### src/rtl/leb128_decoder_if.sv
// ============================================================================
//  Module   : leb128_decoder_if
//  Purpose  : Handshake / result bundle between an instruction fetch unit
//             (master) and the LEB128 immediate decoder (slave).
//  Signals  : start, is_signed, is_64   - decode request and mode
//             byte_in, byte_valid       - byte stream from instruction ROM
//             byte_ready                - decoder accepts byte_in
//             busy, done, value, count  - status and decoded result
//             trap                      - malformed-immediate code
//  Revision : 1.0 - initial release
// ============================================================================
`default_nettype none

interface leb128_decoder_if;
    logic        start;
    logic        is_signed;
    logic        is_64;
    logic [7:0]  byte_in;
    logic        byte_valid;
    logic        byte_ready;
    logic        busy;
    logic [63:0] value;
    logic [3:0]  count;
    logic        done;
    logic [2:0]  trap;

    modport master (
        output start, is_signed, is_64, byte_in, byte_valid,
        input  byte_ready, busy, value, count, done, trap
    );

    modport slave (
        input  start, is_signed, is_64, byte_in, byte_valid,
        output byte_ready, busy, value, count, done, trap
    );
endinterface

`default_nettype wire

### src/rtl/leb128_decoder.sv
// ============================================================================
//  Module   : leb128_decoder
//  Purpose  : Decodes one signed/unsigned LEB128 immediate (32- or 64-bit
//             target) from a byte stream, one byte per cycle at most.
//  Ports    : clk   - clock, rising edge
//             reset - synchronous active-high reset
//             bus   - leb128_decoder_if.slave (request, byte stream, result)
//  Params   : TRAP_CODE - code driven on bus.trap for a malformed immediate
//  Revision : 1.0 - initial release
// ============================================================================
`default_nettype none

module leb128_decoder #(
    parameter logic [2:0] TRAP_CODE = 3'd5
) (
    input  logic               clk,
    input  logic               reset,
    leb128_decoder_if.slave    bus
);

    typedef enum logic [1:0] {
        IDLE   = 2'd0,
        DECODE = 2'd1,
        FINISH = 2'd2
    } state_t;

    state_t      state_q, state_d;
    logic [63:0] acc_q, acc_d;
    logic [6:0]  shift_q, shift_d;
    logic [3:0]  cnt_q, cnt_d;
    logic        sgn_q, sgn_d;
    logic        w64_q, w64_d;
    logic [63:0] value_q, value_d;
    logic [3:0]  count_q, count_d;
    logic        done_q, done_d;
    logic        busy_q, busy_d;
    logic        ready_q, ready_d;
    logic [2:0]  trap_q, trap_d;

    // Per-byte datapath, evaluated on the byte currently presented.
    logic [63:0] w_shifted;
    logic [63:0] w_acc_new;
    logic [63:0] w_result;
    logic [6:0]  w_shift_after;
    logic [3:0]  w_cnt_after;
    logic        w_is_last;
    logic        w_range_ok;
    logic        w_err;

    always_comb begin
        // Shifting a 64-bit operand drops anything that would land past bit 63.
        w_shifted     = {57'd0, bus.byte_in[6:0]} << shift_q;
        w_acc_new     = acc_q | w_shifted;
        w_shift_after = shift_q + 7'd7;
        w_cnt_after   = cnt_q + 4'd1;
        w_is_last     = (w_cnt_after == (w64_q ? 4'd10 : 4'd5));

        // On the longest legal encoding the payload bits above the target
        // width must be zero (unsigned) or copies of the sign bit (signed).
        if (w64_q) begin
            if (sgn_q)
                w_range_ok = (bus.byte_in[6:0] == 7'h00) || (bus.byte_in[6:0] == 7'h7F);
            else
                w_range_ok = (bus.byte_in[6:1] == 6'd0);
        end else begin
            if (sgn_q)
                w_range_ok = (bus.byte_in[6:3] == 4'h0) || (bus.byte_in[6:3] == 4'hF);
            else
                w_range_ok = (bus.byte_in[6:4] == 3'd0);
        end
        w_err = w_is_last && (bus.byte_in[7] || !w_range_ok);

        w_result = w_acc_new;
        if (sgn_q && bus.byte_in[6] && (w_shift_after < (w64_q ? 7'd64 : 7'd32)))
            w_result = w_result | (~64'd0 << w_shift_after);
        // 32-bit results are always stored zero-extended.
        if (!w64_q)
            w_result = {32'd0, w_result[31:0]};
    end

    always_comb begin
        state_d = state_q;
        acc_d   = acc_q;
        shift_d = shift_q;
        cnt_d   = cnt_q;
        sgn_d   = sgn_q;
        w64_d   = w64_q;
        value_d = value_q;
        count_d = count_q;
        done_d  = 1'b0;
        busy_d  = busy_q;
        ready_d = ready_q;
        trap_d  = trap_q;

        case (state_q)
            IDLE: begin
                if (bus.start) begin
                    state_d = DECODE;
                    acc_d   = 64'd0;
                    shift_d = 7'd0;
                    cnt_d   = 4'd0;
                    trap_d  = 3'd0;
                    sgn_d   = bus.is_signed;
                    w64_d   = bus.is_64;
                    busy_d  = 1'b1;
                    ready_d = 1'b1;
                end
            end
            DECODE: begin
                if (bus.byte_valid && ready_q) begin
                    acc_d   = w_acc_new;
                    shift_d = w_shift_after;
                    cnt_d   = w_cnt_after;
                    if (w_err) begin
                        state_d = IDLE;
                        trap_d  = TRAP_CODE;
                        busy_d  = 1'b0;
                        ready_d = 1'b0;
                    end else if (!bus.byte_in[7]) begin
                        state_d = FINISH;
                        value_d = w_result;
                        count_d = w_cnt_after;
                        done_d  = 1'b1;
                        busy_d  = 1'b0;
                        ready_d = 1'b0;
                    end
                end
            end
            FINISH: begin
                state_d = IDLE;
            end
            default: begin
                state_d = IDLE;
                busy_d  = 1'b0;
                ready_d = 1'b0;
            end
        endcase
    end

    always_ff @(posedge clk) begin
        if (reset) begin
            state_q <= IDLE;
            acc_q   <= 64'd0;
            shift_q <= 7'd0;
            cnt_q   <= 4'd0;
            sgn_q   <= 1'b0;
            w64_q   <= 1'b0;
            value_q <= 64'd0;
            count_q <= 4'd0;
            done_q  <= 1'b0;
            busy_q  <= 1'b0;
            ready_q <= 1'b0;
            trap_q  <= 3'd0;
        end else begin
            state_q <= state_d;
            acc_q   <= acc_d;
            shift_q <= shift_d;
            cnt_q   <= cnt_d;
            sgn_q   <= sgn_d;
            w64_q   <= w64_d;
            value_q <= value_d;
            count_q <= count_d;
            done_q  <= done_d;
            busy_q  <= busy_d;
            ready_q <= ready_d;
            trap_q  <= trap_d;
        end
    end

    assign bus.byte_ready = ready_q;
    assign bus.busy       = busy_q;
    assign bus.value      = value_q;
    assign bus.count      = count_q;
    assign bus.done       = done_q;
    assign bus.trap       = trap_q;

endmodule

`default_nettype wire

### src/flat_wrapper.sv
// flat-port wrapper written by rule: the top's interface ports become plain ports
module leb128_decoder_flat 
#(
    parameter logic [2:0] TRAP_CODE = 3'd5
)
  (clk, reset, bus_start, bus_is_signed, bus_is_64, bus_byte_in, bus_byte_valid, bus_byte_ready, bus_busy, bus_value, bus_count, bus_done, bus_trap);
  leb128_decoder_if bus_i ();
  input  logic clk;
  input  logic reset;
  input wire logic [$bits(bus_i.start)-1:0] bus_start;
  input wire logic [$bits(bus_i.is_signed)-1:0] bus_is_signed;
  input wire logic [$bits(bus_i.is_64)-1:0] bus_is_64;
  input wire logic [$bits(bus_i.byte_in)-1:0] bus_byte_in;
  input wire logic [$bits(bus_i.byte_valid)-1:0] bus_byte_valid;
  output wire logic [$bits(bus_i.byte_ready)-1:0] bus_byte_ready;
  output wire logic [$bits(bus_i.busy)-1:0] bus_busy;
  output wire logic [$bits(bus_i.value)-1:0] bus_value;
  output wire logic [$bits(bus_i.count)-1:0] bus_count;
  output wire logic [$bits(bus_i.done)-1:0] bus_done;
  output wire logic [$bits(bus_i.trap)-1:0] bus_trap;
  assign bus_i.start = bus_start;
  assign bus_i.is_signed = bus_is_signed;
  assign bus_i.is_64 = bus_is_64;
  assign bus_i.byte_in = bus_byte_in;
  assign bus_i.byte_valid = bus_byte_valid;
  assign bus_byte_ready = bus_i.byte_ready;
  assign bus_busy = bus_i.busy;
  assign bus_value = bus_i.value;
  assign bus_count = bus_i.count;
  assign bus_done = bus_i.done;
  assign bus_trap = bus_i.trap;
  leb128_decoder #(.TRAP_CODE(TRAP_CODE)) u_core (.clk(clk), .reset(reset), .bus(bus_i));
endmodule
### config.mk
export PLATFORM = asap7
export DESIGN_NAME = leb128_decoder_flat
export DESIGN_NICKNAME = d
export VERILOG_FILES = /design/src/rtl/leb128_decoder_if.sv /design/src/rtl/leb128_decoder.sv /design/src/flat_wrapper.sv
export SDC_FILE = /design/constraint.sdc
export NUM_CORES = 1
export LEC_CHECK = 0
export BUFFER_PORTS_ARGS = -buffer_cell BUFx2_ASAP7_75t_R
export CAP_MARGIN = 10
export CELL_PAD_IN_SITES_DETAIL_PLACEMENT = 0
export CELL_PAD_IN_SITES_GLOBAL_PLACEMENT = 1
export CORE_UTILIZATION = 45
export CORNER = TC
export CTS_CLUSTER_SIZE = 25
export DETAILED_ROUTE_END_ITERATION = 6
export GPL_TIMING_DRIVEN = 0
export PLACE_DENSITY = 0.83
export SLEW_MARGIN = 20
export SYNTH_ARGS = -nofsm -noshare
export SYNTH_HDL_FRONTEND = slang
export SYNTH_SLANG_ARGS = --single-unit
### constraint.sdc
# times in ps, capacitances in fF
create_clock -name clk -period 750 [get_ports clk]
set_input_delay 150 -clock clk [delete_from_list [all_inputs] [get_ports clk]]
set_output_delay 150 -clock clk [all_outputs]
set_load 5 [all_outputs]
; Word level (Yosys, flattened, before mapping)
; Index checks and enable logic that the tools add are counted.
[word_totals]
register_bits = 152
wordCells = 84
[classes]
n_eq_ne = 9
n_shift = 2
order_cmp = 1
add_sub_neg = 2
bitwise = 7
mux = 31
reduce_logical = 21
[op_table]
columns = op, count
row1 = 64-bit 2-to-1 mux, 4
row2 = 64-bit OR, 2
row3 = 64-bit case mux with 2 select lines, 1
row4 = "64-bit by 7-bit left shift with 64-bit output, first input constant", 1
row5 = 7-bit by 7-bit left shift with 64-bit output, 1
row6 = 7-bit 2-to-1 mux, 3
row7 = 7-bit case mux with 2 select lines, 1
row8 = 4-bit 2-to-1 mux, 3
row9 = 4-bit AND reduction, 3
row10 = 3-bit 2-to-1 mux, 3
row11 = 1-bit 2-to-1 mux, 8
row12 = 2-bit 2-to-1 mux, 4
row13 = 4-bit case mux with 2 select lines, 1
row14 = "7-bit by 3-bit adder with 7-bit output, second input constant", 1
row15 = "7-bit equality test, second input constant", 1
row16 = 7-bit zero test, 1
row17 = 7-bit less-than comparator, 1
row18 = 6-bit zero test, 1
row19 = 3-bit case mux with 2 select lines, 1
row20 = 3-bit AND reduction, 2
row21 = 1-bit NOT, 5
row22 = "4-bit by 1-bit adder with 4-bit output, second input constant", 1
row23 = 4-bit equality test, 1
row24 = "4-bit equality test, second input constant", 1
row25 = 16 further kinds, 22

; Logic depth before layout (Yosys ltp)
[logic_depth]
ltp_word = 10
depth_mapped = 9
mapped_depth_nobuf = 6

; Least setup slack after synthesis
; Ideal clock, no wire load.
[synth_timing]
path_kind = input -> register
from = input bus_byte_in[6]
to = register u_core.value_q[10], in the netlist u_core.bus.value[10]
path_buffers = 3
setup_time_ps = 20.8
t_arrival_ps = 375.1
path_stages = 8
path_slack_ps = 354.2
cell_sequence = BUFx2 -> AND5x1 -> AOI221x1 -> AO21x1 -> BUFx3 -> BUFx2 -> AO21x1 -> AOI21x1
[synth_via]
elab_chain_cells = 9
elab_cells_between_ends = 23
cone_classes = 2 x eq/ne / 1 x shift / 5 x mux / 3 x bitwise / 12 x reduce/logical
[synth_rtl]
columns = element, line
row1 = from (decl), flat_wrapper.sv:13  ; input wire logic [$bits(bus_i.byte_in)-1:0] bus_byte_in;
row2 = "7-bit equality test, or another cell as far along", leb128_decoder.sv:62  ; w_range_ok = (bus.byte_in[6:0] == 7'h00) || (bus.byte_in[6:0] == 7'h7F);
row3 = 1-bit logical OR (on tied branches), "leb128_decoder.sv:62, leb128_decoder.sv:67"
row4 = 1-bit 2-to-1 mux (on tied branches), "leb128_decoder.sv:61, leb128_decoder.sv:66"
row5 = 1-bit 2-to-1 mux, leb128_decoder.sv:60  ; if (w64_q) begin
row6 = 1-bit zero test, leb128_decoder.sv:71  ; w_err = w_is_last && (bus.byte_in[7] || !w_range_ok);
row7 = 1-bit logical OR, leb128_decoder.sv:71
row8 = 1-bit logical AND, leb128_decoder.sv:71
row9 = 1-bit NOT (no source line), --
row10 = 4-bit AND reduction (no source line), --
row11 = to (signal assigned), leb128_decoder.sv:161  ; value_q <= value_d;
row12 = to (decl), leb128_decoder.sv:33  ; logic [63:0] value_q, value_d;
; Parallel ways exist; a longest one is shown, timed or not.
; A chain may end at the register's enable or synchronous reset.

; Final worst setup path
[layout_timing]
from = register u_core.shift_q[5]
to = register u_core.value_q[53], in the netlist u_core.bus.value[53]
[layout_via]
elab_chain_cells = 5
elab_cells_between_ends = 9
cone_classes = 1 x add/sub / 1 x order compare / 2 x shift / 2 x mux / 2 x bitwise / 1 x reduce/logical
[layout_rtl]
columns = element, line
row1 = from (decl), leb128_decoder.sv:29  ; logic [6:0] shift_q, shift_d;
row2 = from (signal assigned), leb128_decoder.sv:157  ; shift_q <= shift_d;
row3 = 7-bit by 3-bit adder with 7-bit output or 7-bit by 7-bit left shift with 64-bit output (tied branches), "leb128_decoder.sv:54, leb128_decoder.sv:52"
row4 = "64-bit by 7-bit left shift with 64-bit output, or another cell as far along", leb128_decoder.sv:75  ; w_result = w_result | (~64'd0 << w_shift_after);
row5 = 64-bit OR or 1-bit logical AND (tied branches), "leb128_decoder.sv:75, leb128_decoder.sv:74"
row6 = 64-bit 2-to-1 mux (*), leb128_decoder.sv:74  ; if (sgn_q && bus.byte_in[6] && (w_shift_after < (w64_q ? 7'd64 : 7'd32)))
row7 = 64-bit 2-to-1 mux (*), leb128_decoder.sv:77  ; if (!w64_q)
; Every way passes the cells marked *; elsewhere a longest branch is shown, timed or not.

==> results.cfg <==
[synthesis]
yosys_register_bits = 150
syn_inst = 939
synth_top_area_cell = DFFHQNx1
yosys-top-cells-area = DFFHQNx1 35%, OA21x2 6.0%, AOI211x1 5.5%
yosysUniqueCellTypes = 44
synth.most_common_cell = DFFHQNx1
yosysSeqAreaShare_pct = 35.44
syn_nets = 953
avgSynthCellArea_um2 = 0.1314
syn_area_um2 = 123.4
async_flop_share_pct = 0
yosysTopAreaCellShare_pct = 35.44
yosys_warnings = 1
ys.flop_type = DFFHQNx1
ys_top_cells_by_count = 150 x DFFHQNx1, 110 x INVx1, 73 x OA21x2

[clocking]
cts_tree = built
ctsHoldBuffers = 0
htree_levels = 4
cts-root-buf = BUFx4
clock_sinks = 150
clock_path_buffers = 2
cts_made_buffers = 17
clk_latency_ps = 87
clk_pin_slew_ps = 18
ctsResizeCount = 0
cts_setup_buffers = 0

[global_routing]
grt_use_total_pct = 12.16
grt_first_pass_wirelength_mm = 5.092
grt_overflow_total = 0
grt_pass1_vias = 8664
grt_max_degree = 17

[sta]
setup_tns_ps = 0
max_freq_ghz = 2.698
setup_violations = 0
relSlewSlack_pct = 72.03
period_share_pct = 49.43
hold_violations = 0
min_period_ps = 370.7
finalClockSkew_ps = 6.855
drv_slew = 0
worst_pin_slew_ps = 89.51
rsz0062_at_grt = false

[power]
peakVddDrop_uv = 2289
p_leak_nw = 136.0
fin_total_pwr_uw = 590.0
power_frac_seq_pct = 40.9
p_int_uw = 444.5
power_frac_comb_pct = 10.4
switching_share_pct = 24.64
p_per_area_nw_per_um2 = 4204
clockPowerShare_pct = 48.7
p_sw_uw = 145.4

[finish]
fillers = 1479
final_layout_size_suffix_gt1_share_pct = 38.69
synthToLayoutAreaGrowth_pct = 13.72
utilization_pct = 51.56
diodes = 0
finalNetCount = 1058

[placement]
port_buffers = 86
dpl.hpwl_mm = 2.654
globalplace.congestion = 0.6703

[floorplan]
coreArea_um2 = 272.2
fp.dieW_um = 18.56
die_y_um = 18.56
initial_core_util_pct = 45.34
rows = 61
pin_count = 88
die-area_um2 = 344.5

[drt]
via_count = 9996
via_per_inst = 8.478
drtPass1Iterations = 4
drt_iter0_drc = 305
drt-total-wl_mm = 3.506
avgRoutedWirePerCell_um = 2.974
drc = 0
ant_nets = 0

[flow_run]
drv_cap = 0

[worst_setup_path]
cp_cell_sequence = BUFx3 > INVx1 > AND3x1 > NAND2x1 > OA33x2 > AND5x1 > OAI22x1
path_buf_inv = 2
worst-endpoint-arrival_ps = 438
crit_slowest_cell = AND3x1
required_ps = 818
crit_path_start_kind = flop
cpPeakStageDelay_ps = 69
endpoint_kind = flop
cp_max_fo = 9
worst-setup-path-type = flop to flop
critPathTopFamily = simple AND/OR/NAND/NOR gates

[run_status]
status = finished clean

[worst_hold_path]
hp-class = flop to flop
==> cell usage in the layout (no fill, tap or decap), types with 5 or more instances in the layout <==
| master | synthesis | layout |
|---|---|---|
| NAND2x1 | 58 | 58 |
| AO32x1 | 12 | 12 |
| AOI21x1 | 27 | 27 |
| AO221x1 | 14 | 14 |
| BUFx6f | 6 | 6 |
| DFFHQNx1 | 150 | 150 |
| XNOR2x2 | 5 | 5 |
| NOR2x1 | 32 | 32 |
| OR4x1 | 7 | 7 |
| OAI21x1 | 8 | 8 |
| OR2x2 | 17 | 17 |
| BUFx3 | 7 | 7 |
| AOI221x1 | 19 | 19 |
| OAI22x1 | 27 | 27 |
| INVx1 | 110 | 110 |
| BUFx10 | 0 | 16 |
| AND3x1 | 19 | 19 |
| BUFx2 | 60 | 146 |
| AND2x2 | 42 | 42 |
| OA211x2 | 51 | 51 |
| AND4x1 | 12 | 12 |
| OR3x1 | 49 | 49 |
| BUFx24 | 0 | 6 |
| AOI211x1 | 39 | 39 |
| OA21x2 | 73 | 73 |
| AO21x1 | 52 | 52 |
| OA221x2 | 11 | 11 |
==> stage by stage <==
stage                     area [um^2]  cells  hold WS, ps  worst slack [ps]
after floorplan                 123.4    939        50.45             354.2
after detailed placement        133.2   1147        52.35             304.4
final                           140.3   1179        51.88             379.3
after global placement          133.2   1147        51.89             304.2
after CTS                       140.3   1179        52.35             385.8
after global routing            140.3   1179        53.33             379.4
==> cells by family after synthesis <==
group | count (synthesis) | synth area share [%]
AND/OR/NAND/NOR | 245 | 17.88
AO/OA/AOI/OAI | 352 | 37.16
other | 1 | 0.03544
buffers and inverters | 186 | 8.837
XOR/XNOR | 5 | 0.6498
flip-flops | 150 | 35.44
==> per-layer routing <==
metal  GRT usage, %  routed length, um
M6                0                  2
M3            23.88               1650
M2            28.80               1345
M7                0                  0
M4            3.330                369
M5            3.501                138
==> final timing paths <==
| kind | depth (start not counted) | to | from | slack [ps] |
|---|---|---|---|---|
| worst max-delay path | 7 | u_core.bus.value[53] | u_core.shift_q[5] | 379 |
| worst min-delay path | 1 | u_core.bus.value[46] | u_core.bus.value[46] | 52 |
| worst max register to register | 7 | u_core.bus.value[53] | u_core.shift_q[5] | 379 |
| worst min register to register | 1 | u_core.bus.value[46] | u_core.bus.value[46] | 52 |
==> final cells by class <==
cell class                      count  area, um^2  area share, %
Multi-Input combinational cell    602       68.72          48.97
Sequential cell                   150       43.74          31.17
Timing Repair Buffer               86       6.269          4.468
Clock buffer                       25       6.226          4.436
Buffer                             74       5.978          4.260
Inverter                          112       4.928          3.512
Tap cell                          122       3.558          2.535
Clock inverter                      7      0.8748         0.6234
Tie cell                            1     0.04374        0.03117
==> sequential cells by signal (all words and copies together), names as in the netlist <==
register,cells
u_core.shift_q,7
u_core.bus.done,1
u_core.w64_q,1
u_core.bus.trap,1
u_core.state_q,2
u_core.bus.busy,1
u_core.cnt_q,4
u_core.acc_q,64
u_core.bus.value,64
u_core.bus.count,4
u_core.sgn_q,1
==> power by group through the flow <==
stage	clock network, mW	registers [mW]	logic [mW]
floorplan	0	0.249	0.0473
global placement	0	0.250	0.0608
detailed placement	0	0.250	0.0608
CTS	0.287	0.242	0.0608
global route	0.294	0.241	0.0634
finish	0.287	0.241	0.0615
No activity file was read; power rests on OpenSTA's default activity.
